[src/rtl/rpsd_arbiter_pkg.sv]
// Shared types and constants for the RP drive / SD controller arbiter.
package rpsd_arb_pkg;

    typedef enum logic [2:0] {
        IDLE    = 3'd0,
        BUSY    = 3'd1,
        ACK     = 3'd2,
        ERR     = 3'd3,
        RELEASE = 3'd4
    } state_t;

    localparam logic ARB_RR    = 1'b0;
    localparam logic ARB_FIXED = 1'b1;

    // A disabled watchdog (TIMEOUT=0) still needs a one-bit counter to exist.
    function automatic int wd_width(input int timeout);
        return (timeout > 0) ? $clog2(timeout + 1) : 1;
    endfunction

endpackage

[src/rtl/rpsd_arbiter_if.sv]
// Drive-array and SD-controller signals seen by the arbiter.
// Handshake: each drive holds drvREQ as a level until it sees its one-cycle
// drvACK/drvERR strobe and then drops it; sdREQ is a level held until sdACK.
interface rpsd_arbiter_if #(
    parameter int NDRV = 8,
    parameter int OPW  = 3,
    parameter int LSAW = 21
);
    localparam int UW = $clog2(NDRV);

    logic                 arbMODE;
    logic [NDRV-1:0]      drvREQ;
    logic [NDRV*OPW-1:0]  drvOP;
    logic [NDRV*LSAW-1:0] drvLSA;
    logic [NDRV-1:0]      drvACK;
    logic [NDRV-1:0]      drvERR;
    logic                 sdREQ;
    logic [OPW-1:0]       sdOP;
    logic [LSAW-1:0]      sdLSA;
    logic [UW-1:0]        sdUNIT;
    logic                 sdACK;
    logic                 sdABORT;
    logic                 arbBUSY;

    modport master (
        input  arbMODE, drvREQ, drvOP, drvLSA, sdACK,
        output drvACK, drvERR, sdREQ, sdOP, sdLSA, sdUNIT, sdABORT, arbBUSY
    );

    modport slave (
        output arbMODE, drvREQ, drvOP, drvLSA, sdACK,
        input  drvACK, drvERR, sdREQ, sdOP, sdLSA, sdUNIT, sdABORT, arbBUSY
    );

endinterface

[src/rtl/rpsd_arbiter_rr_pick.sv]
// Combinational winner selection: round-robin after `last`, or lowest index.
module rpsd_rr_pick
    import rpsd_arb_pkg::*;
#(
    parameter int NDRV = 8,
    parameter int UW   = $clog2(NDRV)
) (
    input  logic [NDRV-1:0] req,
    input  logic [UW-1:0]   last,
    input  logic            mode,
    output logic [UW-1:0]   winner,
    output logic            valid
);

    int start;
    int idx;

    // Scan from the far end down so the smallest offset from `start` wins.
    always_comb begin
        winner = '0;
        valid  = 1'b0;
        idx    = 0;
        start  = (mode == ARB_FIXED) ? 0 : ((int'(last) + 1) % NDRV);
        for (int off = NDRV - 1; off >= 0; off--) begin
            idx = (start + off) % NDRV;
            if (req[idx]) begin
                winner = UW'(idx);
                valid  = 1'b1;
            end
        end
    end

endmodule

[src/rtl/rpsd_arbiter.sv]
// Shares one SD controller among NDRV drives: grant FSM, operand registers,
// and an optional watchdog that aborts a stuck SD operation.
module rpsd_arbiter
    import rpsd_arb_pkg::*;
#(
    parameter int NDRV    = 8,
    parameter int OPW     = 3,
    parameter int LSAW    = 21,
    parameter int TIMEOUT = 0
) (
    input  logic           clk,
    input  logic           rst,
    input  logic           clr,
    rpsd_arbiter_if.master bus,
    output state_t         dbg_state
);

    localparam int UW  = $clog2(NDRV);
    localparam int WDW = wd_width(TIMEOUT);
    localparam logic [WDW-1:0] WD_LAST = WDW'((TIMEOUT > 0) ? TIMEOUT - 1 : 0);

    state_t          state_q;
    state_t          state_d;
    logic [UW-1:0]   unit_q;
    logic [OPW-1:0]  op_q;
    logic [LSAW-1:0] lsa_q;
    logic [UW-1:0]   last_q;
    logic [WDW-1:0]  wd_q;
    logic [UW-1:0]   pick_w;
    logic            pick_v;
    logic [NDRV-1:0] unit_oh;

    rpsd_rr_pick #(.NDRV(NDRV), .UW(UW)) u_pick (
        .req    (bus.drvREQ),
        .last   (last_q),
        .mode   (bus.arbMODE),
        .winner (pick_w),
        .valid  (pick_v)
    );

    always_comb begin
        state_d = state_q;
        case (state_q)
            IDLE:    if (pick_v) state_d = BUSY;
            BUSY: begin
                if (bus.sdACK) state_d = ACK;
                else if (TIMEOUT != 0 && wd_q == WD_LAST) state_d = ERR;
            end
            ACK:     state_d = RELEASE;
            ERR:     state_d = RELEASE;
            // Hold off re-arbitration until the owner lets go of its request.
            RELEASE: if (!bus.drvREQ[unit_q]) state_d = IDLE;
            default: state_d = IDLE;
        endcase
    end

    always_ff @(posedge clk or posedge rst) begin
        if (rst) begin
            state_q <= IDLE;
            unit_q  <= '0;
            op_q    <= '0;
            lsa_q   <= '0;
            last_q  <= UW'(NDRV - 1);
            wd_q    <= '0;
        end else if (clr) begin
            state_q <= IDLE;
            unit_q  <= '0;
            op_q    <= '0;
            lsa_q   <= '0;
            last_q  <= UW'(NDRV - 1);
            wd_q    <= '0;
        end else begin
            state_q <= state_d;
            if (state_q == IDLE && pick_v) begin
                unit_q <= pick_w;
                op_q   <= bus.drvOP[pick_w * OPW +: OPW];
                lsa_q  <= bus.drvLSA[pick_w * LSAW +: LSAW];
                last_q <= pick_w;
                wd_q   <= '0;
            end else if (state_q == BUSY && wd_q != '1) begin
                wd_q <= wd_q + WDW'(1);
            end
        end
    end

    // Every output is a decode of registered state only.
    assign unit_oh     = {{(NDRV-1){1'b0}}, 1'b1} << unit_q;
    assign bus.sdREQ   = (state_q == BUSY);
    assign bus.sdOP    = op_q;
    assign bus.sdLSA   = lsa_q;
    assign bus.sdUNIT  = unit_q;
    assign bus.drvACK  = (state_q == ACK) ? unit_oh : '0;
    assign bus.drvERR  = (state_q == ERR) ? unit_oh : '0;
    assign bus.sdABORT = (state_q == ERR);
    assign bus.arbBUSY = (state_q != IDLE);
    assign dbg_state   = state_q;

endmodule

[src/flat_wrapper.sv]
// flat-port wrapper written by rule: the top's interface ports become plain ports
module rpsd_arbiter_flat import rpsd_arb_pkg::*;
#(
    parameter int NDRV    = 8,
    parameter int OPW     = 3,
    parameter int LSAW    = 21,
    parameter int TIMEOUT = 0
)
  (clk, rst, clr, dbg_state, bus_arbMODE, bus_drvREQ, bus_drvOP, bus_drvLSA, bus_sdACK, bus_drvACK, bus_drvERR, bus_sdREQ, bus_sdOP, bus_sdLSA, bus_sdUNIT, bus_sdABORT, bus_arbBUSY);
  rpsd_arbiter_if #(.NDRV(NDRV), .OPW(OPW), .LSAW(LSAW)) bus_i ();
  input  logic clk;
  input  logic rst;
  input  logic clr;
  output state_t dbg_state;
  input wire logic [$bits(bus_i.arbMODE)-1:0] bus_arbMODE;
  input wire logic [$bits(bus_i.drvREQ)-1:0] bus_drvREQ;
  input wire logic [$bits(bus_i.drvOP)-1:0] bus_drvOP;
  input wire logic [$bits(bus_i.drvLSA)-1:0] bus_drvLSA;
  input wire logic [$bits(bus_i.sdACK)-1:0] bus_sdACK;
  output wire logic [$bits(bus_i.drvACK)-1:0] bus_drvACK;
  output wire logic [$bits(bus_i.drvERR)-1:0] bus_drvERR;
  output wire logic [$bits(bus_i.sdREQ)-1:0] bus_sdREQ;
  output wire logic [$bits(bus_i.sdOP)-1:0] bus_sdOP;
  output wire logic [$bits(bus_i.sdLSA)-1:0] bus_sdLSA;
  output wire logic [$bits(bus_i.sdUNIT)-1:0] bus_sdUNIT;
  output wire logic [$bits(bus_i.sdABORT)-1:0] bus_sdABORT;
  output wire logic [$bits(bus_i.arbBUSY)-1:0] bus_arbBUSY;
  assign bus_i.arbMODE = bus_arbMODE;
  assign bus_i.drvREQ = bus_drvREQ;
  assign bus_i.drvOP = bus_drvOP;
  assign bus_i.drvLSA = bus_drvLSA;
  assign bus_i.sdACK = bus_sdACK;
  assign bus_drvACK = bus_i.drvACK;
  assign bus_drvERR = bus_i.drvERR;
  assign bus_sdREQ = bus_i.sdREQ;
  assign bus_sdOP = bus_i.sdOP;
  assign bus_sdLSA = bus_i.sdLSA;
  assign bus_sdUNIT = bus_i.sdUNIT;
  assign bus_sdABORT = bus_i.sdABORT;
  assign bus_arbBUSY = bus_i.arbBUSY;
  rpsd_arbiter #(.NDRV(NDRV), .OPW(OPW), .LSAW(LSAW), .TIMEOUT(TIMEOUT)) u_core (.clk(clk), .rst(rst), .clr(clr), .bus(bus_i), .dbg_state(dbg_state));
endmodule
[config.mk]
export PLATFORM = asap7
export DESIGN_NAME = rpsd_arbiter_flat
export DESIGN_NICKNAME = d
export VERILOG_FILES = /design/src/rtl/rpsd_arbiter_pkg.sv /design/src/rtl/rpsd_arbiter_if.sv /design/src/rtl/rpsd_arbiter_rr_pick.sv /design/src/rtl/rpsd_arbiter.sv /design/src/flat_wrapper.sv
export SDC_FILE = /design/constraint.sdc
export NUM_CORES = 1
export LEC_CHECK = 0
export BUFFER_PORTS_ARGS = -buffer_cell BUFx2_ASAP7_75t_R
export CORE_MARGIN = 2
export CORE_UTILIZATION = 50
export CORNER = TC
export CTS_CLUSTER_DIAMETER = 10
export DETAILED_ROUTE_END_ITERATION = 8
export GPL_TIMING_DRIVEN = 0
export PLACE_DENSITY = 0.84
export SLEW_MARGIN = 0
export SYNTH_ARGS = -nofsm -noshare
export SYNTH_HDL_FRONTEND = slang
export SYNTH_SLANG_ARGS = --single-unit
[constraint.sdc]
# times in ps, capacitances in fF
create_clock -name clk -period 610 [get_ports clk]
set_input_delay 61 -clock clk [delete_from_list [all_inputs] [get_ports clk]]
set_output_delay 61 -clock clk [all_outputs]
set_load 1 [all_outputs]
Yosys cells after proc, flatten, opt, wreduce, memory -nomap -nowiden
Index checks and enable logic that the tools add are counted.
{"block": "totals", "input_bits": 205, "ff_bits": 33, "output_inout_bits": 49, "word_cells": 115}
{"block": "op_classes", "n_reduce_logical": 15, "n_mux": 57, "n_mul": 2, "n_lt_le_gt_ge": 9, "shift": 3, "addsub": 8, "bitwise": 9, "n_eq_ne": 7}
{"op": "$shiftx A168 B9 Y21", "n": 1}
{"op": "$add A32 B4 Y32 const B", "n": 4}
{"op": "$add A32 B3 Y32 const B", "n": 2}
{"op": "$mux W3", "n": 17}
{"op": "$mux W21", "n": 2}
{"op": "$lt A4 B5 Y1 const B", "n": 8}
{"op": "$add A32 B2 Y32 const B", "n": 1}
{"op": "$mux W32", "n": 1}
{"op": "$bmux W1 S3", "n": 9}
{"op": "$reduce_or A3 Y1", "n": 9}
{"op": "$mux W1", "n": 25}
{"op": "$shiftx A24 B6 Y3", "n": 1}
{"op": "$mux W8", "n": 2}
{"op": "$pmux W3 S4", "n": 1}
{"op": "$and A1 B1 Y1", "n": 8}
{"op": "$mul A3 B5 Y8 const B", "n": 1}
{"op": "$shl A1 B3 Y8 const A", "n": 1}
{"op": "$eq A3 B2 Y1 const B", "n": 2}
{"op": "$ne A3 B3 Y1 const B", "n": 2}
{"op": "$mul A3 B2 Y5 const B", "n": 1}
{"op": "$lt A3 B4 Y1 const B", "n": 1}
{"op": "$add A3 B1 Y3 const B", "n": 1}
{"op": "$eq A3 B1 Y1 const B", "n": 1}
{"op": "$eq A3 B3 Y1 const B", "n": 1}
{"op": "8 further kinds", "n": 8}

Longest topological paths before layout
Gate-level depths: netlist of the first run.
{"block": "logic_depth", "word_depth": 22, "mapped_depth": 15, "ltp_nobuf": 11}

Modules after synthesis
A second synthesis of the first run with hierarchy kept.
{"block": "unflattened", "hier_cells": 680, "hier_area_um2": 74.489}
{"module": "rpsd_arbiter", "n_inst": 1, "cells_each": 532, "seq_area_each_um2": 12.510, "area_each_um2": 57.678}
{"module": "rpsd_rr_pick", "n_inst": 1, "cells_each": 148, "seq_area_each_um2": 0.000, "area_each_um2": 16.811}

Least setup slack after synthesis of the first run
No wires, ideal clock.
{"block": "synth_path", "path_type": "reg-to-reg", "start": "reg u_core.last_q[1]", "end": "reg u_core.lsa_q[0] (netlist: u_core.bus.sdLSA[0])", "arrival_ps": 465.0, "path_stages_with_launch": 15, "required_time_ps": 588.7, "n_path_buf": 3, "slack_ps": 123.7, "synth_period_minus_slack_ps": 486.3, "setup_ps": 21.3, "path_cell_list": "DFFASRHQNx1 > INVx1 > BUFx2 > OA21x2 > OA33x2 > AND2x2 > OR4x1 > AND5x2 > AOI211x1 > BUFx3 > BUFx4f > AND2x2 > AO21x1 > OA21x2 > AO221x1"}
{"block": "synth_via", "elab_chain_len": 18, "word_cells_on_any_way": 55, "cone_classes": "add/sub (8); mul (1); shift (1); mux (43); reduce/logical (2)"}
{"element": "start: declaration", "line": "rpsd_arbiter.sv:27", "text": "logic [UW-1:0] last_q;"}
{"element": "start signal: assignment", "line": "rpsd_arbiter.sv:63", "text": "last_q <= UW'(NDRV - 1);"}
{"element": "start signal: assignment", "line": "rpsd_arbiter.sv:70", "text": "last_q <= UW'(NDRV - 1);"}
{"element": "start signal: assignment", "line": "rpsd_arbiter.sv:78", "text": "last_q <= pick_w;"}
{"element": "$add A3 B1 Y3 *", "line": "rpsd_arbiter_rr_pick.sv:23", "text": "start = (mode == ARB_FIXED) ? 0 : ((int'(last) + 1) % NDRV);"}
{"element": "$mux W32 *", "line": "rpsd_arbiter_rr_pick.sv:23"}
{"element": "$add A32 B4 Y32", "line": "rpsd_arbiter_rr_pick.sv:25", "text": "idx = (start + off) % NDRV;"}
{"element": "$bmux W1 S3", "line": "rpsd_arbiter_rr_pick.sv:26", "text": "if (req[idx]) begin"}
{"element": "$mux W1 (not written as such) (2 in series)", "line": "rpsd_arbiter_rr_pick.sv:26"}
{"element": "$mux W3 (8 in series)", "line": "rpsd_arbiter_rr_pick.sv:26"}
{"element": "$mul A3 B5 Y8", "line": "rpsd_arbiter.sv:77", "text": "lsa_q <= bus.drvLSA[pick_w * LSAW +: LSAW];"}
{"element": "$shiftx A168 B9 Y21", "line": "rpsd_arbiter.sv:77"}
{"element": "$mux W21", "line": "rpsd_arbiter.sv:74", "text": "if (state_q == IDLE && pick_v) begin"}
{"element": "$mux W21", "line": "rpsd_arbiter.sv:65", "text": "end else if (clr) begin"}
{"element": "end signal: assignment", "line": "rpsd_arbiter.sv:77"}
{"element": "end: declaration", "line": "rpsd_arbiter.sv:26", "text": "logic [LSAW-1:0] lsa_q;"}
Every way passes the cells marked *; elsewhere a longest branch is shown, timed or not. The select of a mux whose other input is x is not followed.
A chain may end at the register's enable or synchronous reset.

Final worst setup path of the first run
{"block": "layout_path", "start": "reg u_core.last_q[1]", "end": "reg u_core.lsa_q[3] (netlist: u_core.bus.sdLSA[3])"}
Same word-level chain as after synthesis.

==> results of run 1 <==
## worst paths after layout
kind / from / end / slack, ps / cells past startpoint
max in group asynchronous: rst / u_core.last_q[1] / 521 / 3
min: rst / u_core.bus.sdLSA[2] / 11 / 2
min reg2reg: u_core.bus.sdLSA[2] / u_core.bus.sdLSA[2] / 75 / 2
min in group clk: bus_sdACK / u_core.dbg_state[1] / 25 / 3
max reg2reg: u_core.last_q[1] / u_core.bus.sdLSA[3] / 67 / 13
max: u_core.last_q[1] / u_core.bus.sdLSA[3] / 67 / 13
## state kept, by name, summed over array words and instances (netlist names)
signal and count:
u_core.bus.sdLSA 21, u_core.bus.sdOP 3, u_core.bus.sdUNIT 3, u_core.dbg_state 3, u_core.last_q 3
## final cells by class
cell class	count	area [um^2]	share of cell area
Buffer	53	4.068	0.04370
Clock buffer	7	0.9185	0.009868
Clock inverter	1	0.08748	0.0009398
Inverter	47	2.085	0.02240
Multi-Input combinational cell	515	50.75	0.5453
Sequential cell	33	12.51	0.1344
Tap cell	86	2.508	0.02694
Tie cell	33	1.443	0.01551
Timing Repair Buffer	253	18.71	0.2010
## layer usage
layer  global-route usage  wire length [um]  up-vias
M1                      -                 -     2843
M2                 0.2635               845     3874
M3                 0.2289              1133      750
M4                0.04348               430      180
M5                0.06248               259        2
M6                      0                 0        2
M7                      0                 0        -
## placed cells by master (no fill, tap or decap), drive strengths merged, types with 29 or more instances in the layout
cell and count:
OR3 68, INV 48, AND2 164, DFFASRHQN 33
AO21 69, TIEHI 33, AO221 29, BUF 313
OA211 35, OA21 41
## Yosys cell counts
cell type / n
OAI21x1: 2
NOR2x2: 1
NOR2x1: 10
AOI211x1: 3
BUFx2: 43
OR2x2: 6
OA22x2: 1
AND3x1: 28
BUFx3: 8
AOI21x1: 8
AND4x1: 4
XOR2x2: 1
OA33x2: 4
TIEHIx1: 1
NAND2x1: 19
OA21x2: 41
AND2x2: 164
AO21x1: 69
AOI22x1: 3
NOR3x1: 1
BUFx4f: 2
OR4x1: 5
NAND3x1: 1
XNOR2x1: 1
OR3x1: 68
DFFASRHQNx1: 33
XNOR2x2: 2
INVx3: 1
AO221x1: 29
AND5x2: 1
INVx1: 46
OA211x2: 35
AO211x2: 2
AO32x1: 5
AO222x2: 1
## power groups by stage
stage	Combinational, W	Clock [W]	Sequential [W]
floorplan	0.000914	0	0.0000971
global placement	0.00108	0	0.0000981
detailed placement	0.00108	0	0.0000985
CTS	0.00109	0.0000538	0.0000968
global route	0.00114	0.0000564	0.0000977
finish	0.00110	0.0000535	0.0000967
## worst reg2reg max path, stage by stage (launching register included)
cell         delay, ps
DFFASRHQNx1         81
INVx1               24
BUFx2               37
OA21x2              33
OR3x1               33
AND2x2              24
AO21x1              23
OR3x1               31
OR3x1               45
AOI21x1             41
NOR3x1              44
BUFx2               43
OA211x2             47
AO221x1             33
## cell families after synthesis
group                     after synthesis  synth area share
DFF                                    33            0.1801
AOI/OAI and AO/OA                     203            0.3256
buffers and inverters                 100           0.08858
xor gates and xnor gates                4          0.009446
and+or+nand+nor                       308            0.3957
other                                   1         0.0006297
## per-stage QoR
stage          utilization  cells
4_1_cts             0.6812   1026
2_1_floorplan            -    681
6_report            0.6842   1028
3_3_place_gp        0.6738   1018
5_1_grt             0.6842   1028
3_5_place_dp        0.6738   1018
==> flow_metrics.py, run 1 <==
metrics = {
    "yosys": {
        "yosys-top-cells-area": "AND2x2 21%, DFFASRHQNx1 18%, AO21x1 8.7%",
        "synth_cells": 649,
        "ys_seq_area_frac": 0.1801,
        "synth_cell_type_count": 35,
        "synth_top_area_frac": 0.2065,
        "yosysTopAreaCell": "AND2x2",
        "syn-cell-area_um2": 69.46,
        "synth_seq_cells": 33,
        "synth_warnings": 1,
        "synth_area_per_cell_um2": 0.1070,
    },
    "clock_tree": {
        "cts_tree": "built",
        "cts_root_buf": "BUFx4",
        "path_clk_slew_ps": 24,
        "cts.sinks": 33,
        "cts_setup_buffers": 0,
        "hold_buffers": 0,
        "htreeDepth": 2,
        "cts_made_buffers": 5,
        "cts.repair.resized": 0,
        "clock_path_buffers": 2,
        "worstSkewPairLatency_ps": 57,
    },
    "worst_setup_path": {
        "worst_setup_path_start_kind": "flip-flop",
        "cp-end-kind": "flip-flop",
        "cp_num_buf_inv": 3,
        "cp_common_cell": "OR3x1",
        "worst_path_max_delay_cell": "DFFASRHQNx1",
        "path_delay_family": "simple AND/OR/NAND/NOR gates",
        "critical_path_class": "flip-flop to flip-flop",
        "cp_cell_sequence": "INVx1 -> BUFx2 -> OA21x2 -> OR3x1 -> AND2x2 -> AO21x1 -> OR3x1 -> OR3x1 -> AOI21x1 -> NOR3x1 -> BUFx2 -> OA211x2 -> AO221x1",
        "max_stage_delay_ps": 81,
        "critPathMaxFanout": 10,
        "required_ps": 662,
        "crit_arrival_ps": 595,
    },
    "place": {
        "port_buffers": 251,
        "dpl.hpwl_mm": 2.216,
        "dpl_cell_area_um2": 91.66,
        "gp_congestion": 0.6023,
        "place_ws_ps": 76.83,
    },
    "detailed_routing": {
        "wl_per_cell_um": 2.595,
        "drt_first_iter_violations": 238,
        "detail_route.first_pass.iterations": 4,
        "drc": 0,
        "num_vias": 7651,
        "vias_per_cell": 7.443,
        "ant_nets": 0,
        "wl_mm": 2.668,
    },
    "power": {
        "p_sw_frac": 0.4515,
        "p_seq_frac": 0.077,
        "pwr-share-comb": 0.880,
        "p_leak_nw": 77.30,
        "vdd_drop_max_mv": 4.599,
        "intPower_w": 0.0006865,
        "p_sw_w": 0.0005652,
        "finalPower_w": 0.001252,
        "clkPwrFrac": 0.043,
        "cellPowerDensity_nw_per_um2": 13450,
    },
    "grt": {
        "grt_use_total": 0.1218,
        "grt.overflow.total": 0,
        "grt_pass1_wl_mm": 3.798,
        "grt_max_degree": 34,
        "grt_pass1_vias": 6610,
    },
    "floorplanning": {
        "ios": 254,
        "coreArea_um2": 136.0,
        "num_rows": 43,
        "die-area_um2": 249.2,
        "start_util": 0.5106,
        "die_width_um": 15.79,
        "dieHeight_um": 15.79,
    },
    "sta": {
        "setup_ws_ps": 67.17,
        "max_slew_margin": 0.7355,
        "min_period_over_period": 0.8899,
        "max_freq_mhz": 1842,
        "whs_ps": 11.06,
        "period_minus_slack_ps": 542.8,
        "skew_ps": 3.983,
        "report.final.slew_viol_count": 0,
        "worstMarginPinSlew_ps": 84.64,
        "rsz0062_at_grt": "no",
        "hold_viol": 0,
        "fin_tns_setup_ps": 0,
        "setup_viol": 0,
    },
    "run": {
        "maxCapViolCount": 0,
    },
    "status": {
        "outcome": "finished, final reports clean",
    },
    "final_layout": {
        "fin_area_um2": 93.08,
        "diodes": 0,
        "nNetsFinal": 1146,
        "drive_above_1_share": 0.6093,
        "nFillCells": 869,
        "area_growth_syn_to_layout_pct": 34.01,
    },
    "worst_hold_path": {
        "hold_class": "primary input to asynchronous set/reset pin",
    },
}
(Power assumes the default switching activity.)
==> inputs of run 2 (changes only) <==
CORE_UTILIZATION = 25   (was 50)
PLACE_DENSITY = default   (was 0.84)
==> run 2 against run 1 <==
Against the previous run:
- non-clock buffer count unchanged
- utilization decreased by 34 points
- worst hold slack improved by 9.0 ps
- die area increased by 71%
- routed wire length increased by 12%
- final area increased by 0.81%
- register-to-register slack got worse by 12 ps
- critical endpoint is now u_core.bus.sdLSA[2]
==> flow_metrics.py, run 2 (same netlist as run 1, synthesis figures left out) <==
metrics = {
    "clock_tree": {
        "htreeDepth": 2,
        "hold_buffers": 0,
        "cts_root_buf": "BUFx4",
        "path_clk_slew_ps": 22,
        "cts.repair.resized": 0,
        "worstSkewPairLatency_ps": 56,
        "cts_setup_buffers": 0,
        "clock_path_buffers": 2,
        "cts_tree": "built",
        "cts.sinks": 33,
        "cts_made_buffers": 5,
    },
    "detailed_routing": {
        "m4_length_um": 389,
        "drt_first_iter_violations": 199,
        "wl_per_cell_um": 2.820,
        "wl_mm": 2.995,
        "ant_nets": 0,
        "vias_per_cell": 7.212,
        "drc": 0,
        "num_vias": 7659,
        "wl_m3_mm": 1.247,
        "detail_route.first_pass.iterations": 4,
        "wl_m2_mm": 1.138,
    },
    "place": {
        "dpl_cell_area_um2": 93.12,
        "gp_congestion": 0.5665,
        "dpl.hpwl_mm": 2.490,
        "place_ws_ps": 57.14,
        "dp.cells": 1056,
        "port_buffers": 251,
    },
    "grt": {
        "grt_use_total": 0.08049,
        "grt_pass1_wl_mm": 4.278,
        "grt_pass1_vias": 6890,
        "grt.overflow.total": 0,
        "grt_max_degree": 15,
    },
    "sta": {
        "hold_viol": 0,
        "whs_ps": 20.05,
        "setup_viol": 0,
        "max_freq_mhz": 1803,
        "skew_ps": 4.153,
        "min_period_over_period": 0.9094,
        "period_minus_slack_ps": 554.8,
        "worstMarginPinSlew_ps": 88.24,
        "report.final.slew_viol_count": 0,
        "max_slew_margin": 0.7243,
        "rsz0062_at_grt": "no",
        "setup_ws_ps": 55.25,
        "fin_tns_setup_ps": 0,
    },
    "worst_setup_path": {
        "crit_arrival_ps": 593,
        "cp_num_buf_inv": 4,
        "cp_cell_sequence": "INVx1 -> BUFx2 -> OR4x1 -> OA21x2 -> AO32x1 -> AO221x1 -> AO222x2 -> AO21x1 -> AOI21x1 -> AND3x1 -> BUFx2 -> BUFx2 -> AO221x1",
        "max_stage_delay_ps": 81,
        "cp-end-kind": "flip-flop",
        "worst_path_max_delay_cell": "DFFASRHQNx1",
        "cp_common_cell": "BUFx2",
        "path_delay_family": "compound AO/OA/AOI/OAI gates",
        "regToRegSetupSlack_ps": 55,
        "worst_setup_path_start_kind": "flip-flop",
        "required_ps": 648,
        "critical_path_class": "flip-flop to flip-flop",
        "critPathMaxFanout": 10,
    },
    "floorplanning": {
        "dieHeight_um": 20.67,
        "coreArea_um2": 273.0,
        "num_rows": 61,
        "ios": 254,
        "start_util": 0.2544,
        "die_width_um": 20.67,
        "die-area_um2": 427.2,
    },
    "power": {
        "cellPowerDensity_nw_per_um2": 13400,
        "vdd_drop_max_mv": 5.034,
        "p_leak_nw": 76.89,
    },
    "final_layout": {
        "area_growth_syn_to_layout_pct": 35.10,
        "drive_above_1_share": 0.6085,
        "layout_common_cells": "294 x BUFx2, 164 x AND2x2, 69 x AO21x1, 68 x OR3x1, 46 x INVx1",
        "final_cells": 1062,
        "nNetsFinal": 1146,
        "fin_area_um2": 93.84,
        "layout_commonest_cell": "BUFx2",
        "diodes": 0,
        "largest_reg_flops": 21,
        "nFillCells": 1503,
    },
    "run": {
        "maxCapViolCount": 0,
    },
    "status": {
        "outcome": "finished, final reports clean",
    },
    "worst_hold_path": {
        "hold_class": "primary input to asynchronous set/reset pin",
    },
}
==> run 2: cell types whose count changed in the layout (fill, tap and decap cells not counted) <==
| cell | previous run | this run |
|---|---|---|
| INVx4 | 1 | 0 |
| BUFx10 | 4 | 3 |
==> run 2: metal layers <==
layer	share of wire	GRT usage
M6	0	0
M4	0.13	0.03205
M5	0.073	0.03502
M3	0.42	0.1438
M7	0	0
M2	0.38	0.1856
==> run 2: stage by stage <==
stage / utilization / power [W]
4_1_cts: 0.3437 / 0.001263
3_5_place_dp: 0.3411 / 0.001215
6_report: 0.3437 / 0.001258
5_1_grt: 0.3437 / 0.001314
3_3_place_gp: 0.3396 / 0.001214
2_1_floorplan: - / 0.001011
==> run 2: cell type report <==
| cell class | count | area, um^2 | share of cell area |
|---|---|---|---|
| well taps | 122 | 3.558 | 0.03791 |
| tie cells | 33 | 1.443 | 0.01538 |
| inverters | 47 | 2.085 | 0.02222 |
| plain buffers | 53 | 4.068 | 0.04335 |
| flip-flops and latches | 33 | 12.51 | 0.1333 |
| multi-input cells | 515 | 50.75 | 0.5409 |
| repair buffers | 253 | 18.71 | 0.1993 |
| clock buffers | 6 | 0.7144 | 0.007613 |
==> run 2: worst reg2reg max path: cells and delay by family, from the launching register on <==
kind	cells	stage delay [ps]
AOI/OAI and AO/OA	7	213
buffers and inverters	4	152
DFF	1	81
and+or+nand+nor	2	90
==> run 2: final timing paths <==
check	endpoint	startpoint	depth (start not counted)
setup / recovery	u_core.bus.sdLSA[2]	u_core.last_q[1]	13
hold / removal	u_core.bus.sdLSA[0]	rst	2
setup reg to reg	u_core.bus.sdLSA[2]	u_core.last_q[1]	13
hold reg to reg	u_core.bus.sdLSA[1]	u_core.bus.sdLSA[1]	2
max in group asynchronous	u_core.last_q[0]	rst	3
min in group clk	u_core.dbg_state[1]	bus_sdACK	3
==> run 2: power breakdown <==
group | switching [W] | internal [W]
Clock | 0.0000216 | 0.0000217
Combinational | 0.000547 | 0.000570
Sequential | 0.00000973 | 0.0000873
==> inputs of run 3 (changes only) <==
--- a/config.mk
+++ b/config.mk
@@ -8,3 +8,2 @@
 export BUFFER_PORTS_ARGS = -buffer_cell BUFx2_ASAP7_75t_R
-export CORE_MARGIN = 2
 export CORE_UTILIZATION = 25
--- a/constraint.sdc
+++ b/constraint.sdc
@@ -4,2 +4,2 @@
 set_output_delay 61 -clock clk [all_outputs]
-set_load 1 [all_outputs]
+set_load 10 [all_outputs]
==> run 3 against run 2 <==
Against the previous run:
- worst hold slack better by 6.1 ps
- clock skew down 0.91 ps
- clock power up 6.9%
- sequential power about the same
- final cell count up 0.19%
- final area about the same
- critical path type unchanged
- routed wire length down 7.9%
- largest cell class unchanged
- die area down 18%
- maximum frequency down 0.54%
- combinational power up 6%
- non-clock buffer count unchanged
- count of clock-buffer cells in the layout up 1
==> flow_metrics.py, run 3 (same netlist as run 1, synthesis figures left out) <==
metrics = {
    "worst_setup_path": {
        "critical_path_class": "flip-flop to flip-flop",
        "critPathMaxFanout": 10,
        "worst_r2r_endpoint": "u_core.bus.sdLSA[6]",
        "regToRegStartpoint": "u_core.last_q[1]",
        "required_ps": 648,
        "cp_common_cell": "BUFx2",
        "reg2reg_depth": 13,
        "worst_setup_path_start_kind": "flip-flop",
        "max_stage_delay_ps": 81,
        "cp_cell_sequence": "INVx1 -> BUFx2 -> OR4x1 -> OA21x2 -> AO32x1 -> AO221x1 -> AO222x2 -> AO21x1 -> AOI21x1 -> AND3x1 -> BUFx2 -> BUFx2 -> AO221x1",
        "cp-end-kind": "flip-flop",
        "worst_path_max_delay_cell": "DFFASRHQNx1",
        "path_delay_family": "compound AO/OA/AOI/OAI gates",
        "crit_arrival_ps": 596,
        "cp_num_buf_inv": 4,
        "regToRegSetupSlack_ps": 52,
    },
    "clock_tree": {
        "cts_tree": "built",
        "cts_made_buffers": 5,
        "clock_path_buffers": 2,
        "htreeDepth": 2,
        "hold_buffers": 0,
        "cts_setup_buffers": 0,
        "path_clk_slew_ps": 23,
        "worstSkewPairLatency_ps": 56,
        "cts.sinks": 33,
        "cts_root_buf": "BUFx4",
        "cts.repair.resized": 0,
    },
    "sta": {
        "setup_viol": 0,
        "worstMarginPinSlew_ps": 127.6,
        "whs_ps": 26.12,
        "report.final.slew_viol_count": 0,
        "max_freq_mhz": 1793,
        "period_minus_slack_ps": 557.8,
        "setup_ws_ps": 52.21,
        "hold_viol": 0,
        "max_slew_margin": 0.6013,
        "rsz0062_at_grt": "no",
        "fin_tns_setup_ps": 0,
        "skew_ps": 3.239,
        "min_period_over_period": 0.9144,
    },
    "detailed_routing": {
        "ant_nets": 0,
        "drt_first_iter_violations": 172,
        "wl_m3_mm": 1.190,
        "detail_route.first_pass.iterations": 4,
        "num_vias": 7528,
        "wl_m2_mm": 1.057,
        "wl_mm": 2.758,
        "m4_length_um": 344,
        "wl_per_cell_um": 2.592,
        "drc": 0,
        "vias_per_cell": 7.075,
    },
    "final_layout": {
        "layout_common_cells": "295 x BUFx2, 164 x AND2x2, 69 x AO21x1, 68 x OR3x1, 46 x INVx1",
        "layout_commonest_cell": "BUFx2",
        "nNetsFinal": 1146,
        "area_growth_syn_to_layout_pct": 35.18,
        "largest_reg_flops": 21,
        "nFillCells": 1507,
        "final_cells": 1064,
        "drive_above_1_share": 0.6093,
        "fin_area_um2": 93.90,
        "diodes": 0,
    },
    "floorplanning": {
        "num_rows": 61,
        "dieHeight_um": 18.67,
        "die-area_um2": 348.5,
        "ios": 254,
        "coreArea_um2": 273.9,
        "die_width_um": 18.67,
        "start_util": 0.2536,
    },
    "grt": {
        "grt_util_m2": 0.2179,
        "busiest_layer": "M2",
        "grt_max_degree": 15,
        "grt_use_total": 0.09125,
        "m3_usage": 0.1722,
        "grt.overflow.total": 0,
        "grt_util_m4": 0.02514,
        "grt_pass1_vias": 6899,
        "grt_pass1_wl_mm": 3.921,
    },
    "worst_hold_path": {
        "hold_class": "primary input to flip-flop",
        "hold_end": "u_core.dbg_state[1]",
        "whs_path_depth": 3,
        "holdCritStartpoint": "bus_sdACK",
    },
    "run": {
        "maxCapViolCount": 0,
    },
    "place": {
        "dpl.hpwl_mm": 2.247,
        "dp.cells": 1056,
        "dpl_cell_area_um2": 93.06,
        "place_ws_ps": 53.98,
        "port_buffers": 251,
        "gp_congestion": 0.5859,
    },
    "status": {
        "outcome": "finished, final reports clean",
    },
    "power": {
        "vdd_drop_max_mv": 5.785,
        "p_leak_nw": 76.87,
        "cellPowerDensity_nw_per_um2": 14200,
    },
}
==> run 3: cell count changes in the layout (fill, tap and decap cells not counted) <==
| cell | before | now |
|---|---|---|
| BUFx6f | 0 | 1 |
| INVx3 | 1 | 2 |
| BUFx8 | 0 | 1 |
| BUFx10 | 3 | 1 |
| BUFx2 | 294 | 295 |
==> run 3: layout make-up <==
type	count	area, um^2	share of cell area
multi-input cells	515	50.75	0.5405
well taps	122	3.558	0.03789
inverters	47	2.085	0.02220
clock inverters	1	0.07290	0.0007764
plain buffers	53	4.068	0.04332
tie cells	33	1.443	0.01537
flip-flops and latches	33	12.51	0.1332
clock buffers	7	0.7582	0.008075
repair buffers	253	18.65	0.1986
==> run 3: tightest hold or removal path: cells and delay by family <==
family	cells	cell delay (ps)
buffers and inverters	1	17
AO/OA/AOI/OAI	2	20
==> run 3: worst max-delay path by stage <==
stage / startpoint / end / slack [ps] / cells past startpoint
after global placement: u_core.last_q[1] / u_core.bus.sdOP[1] / 53 / 13
after detailed placement: u_core.last_q[1] / u_core.bus.sdOP[0] / 54 / 13
after CTS: u_core.last_q[1] / u_core.bus.sdOP[0] / 51 / 13
after floorplan: u_core.last_q[1] / u_core.bus.sdLSA[0] / 122 / 14
after global routing: u_core.last_q[1] / u_core.bus.sdOP[0] / 32 / 13
final: u_core.last_q[1] / u_core.bus.sdLSA[6] / 52 / 13
==> run 3: metal layers <==
layer | vias up | part of all wire
M2 | 3912 | 0.38
M1 | 2844 | -
M4 | 149 | 0.12
M6 | 0 | 0
M3 | 623 | 0.43
M7 | - | 0
M5 | 0 | 0.060
==> run 3: power by group <==
part	total [W]	switching [W]	internal [W]
registers	0.0000969	0.00000966	0.0000872
clock network	0.0000464	0.0000239	0.0000225
logic	0.00119	0.000619	0.000571
==> run 3: metrics by stage <==
step | utilization | power [W]
finish | 0.3428 | 0.001333
global route | 0.3428 | 0.001391
CTS | 0.3428 | 0.001340
detailed placement | 0.3397 | 0.001290
global placement | 0.3385 | 0.001287
floorplan | - | 0.001081
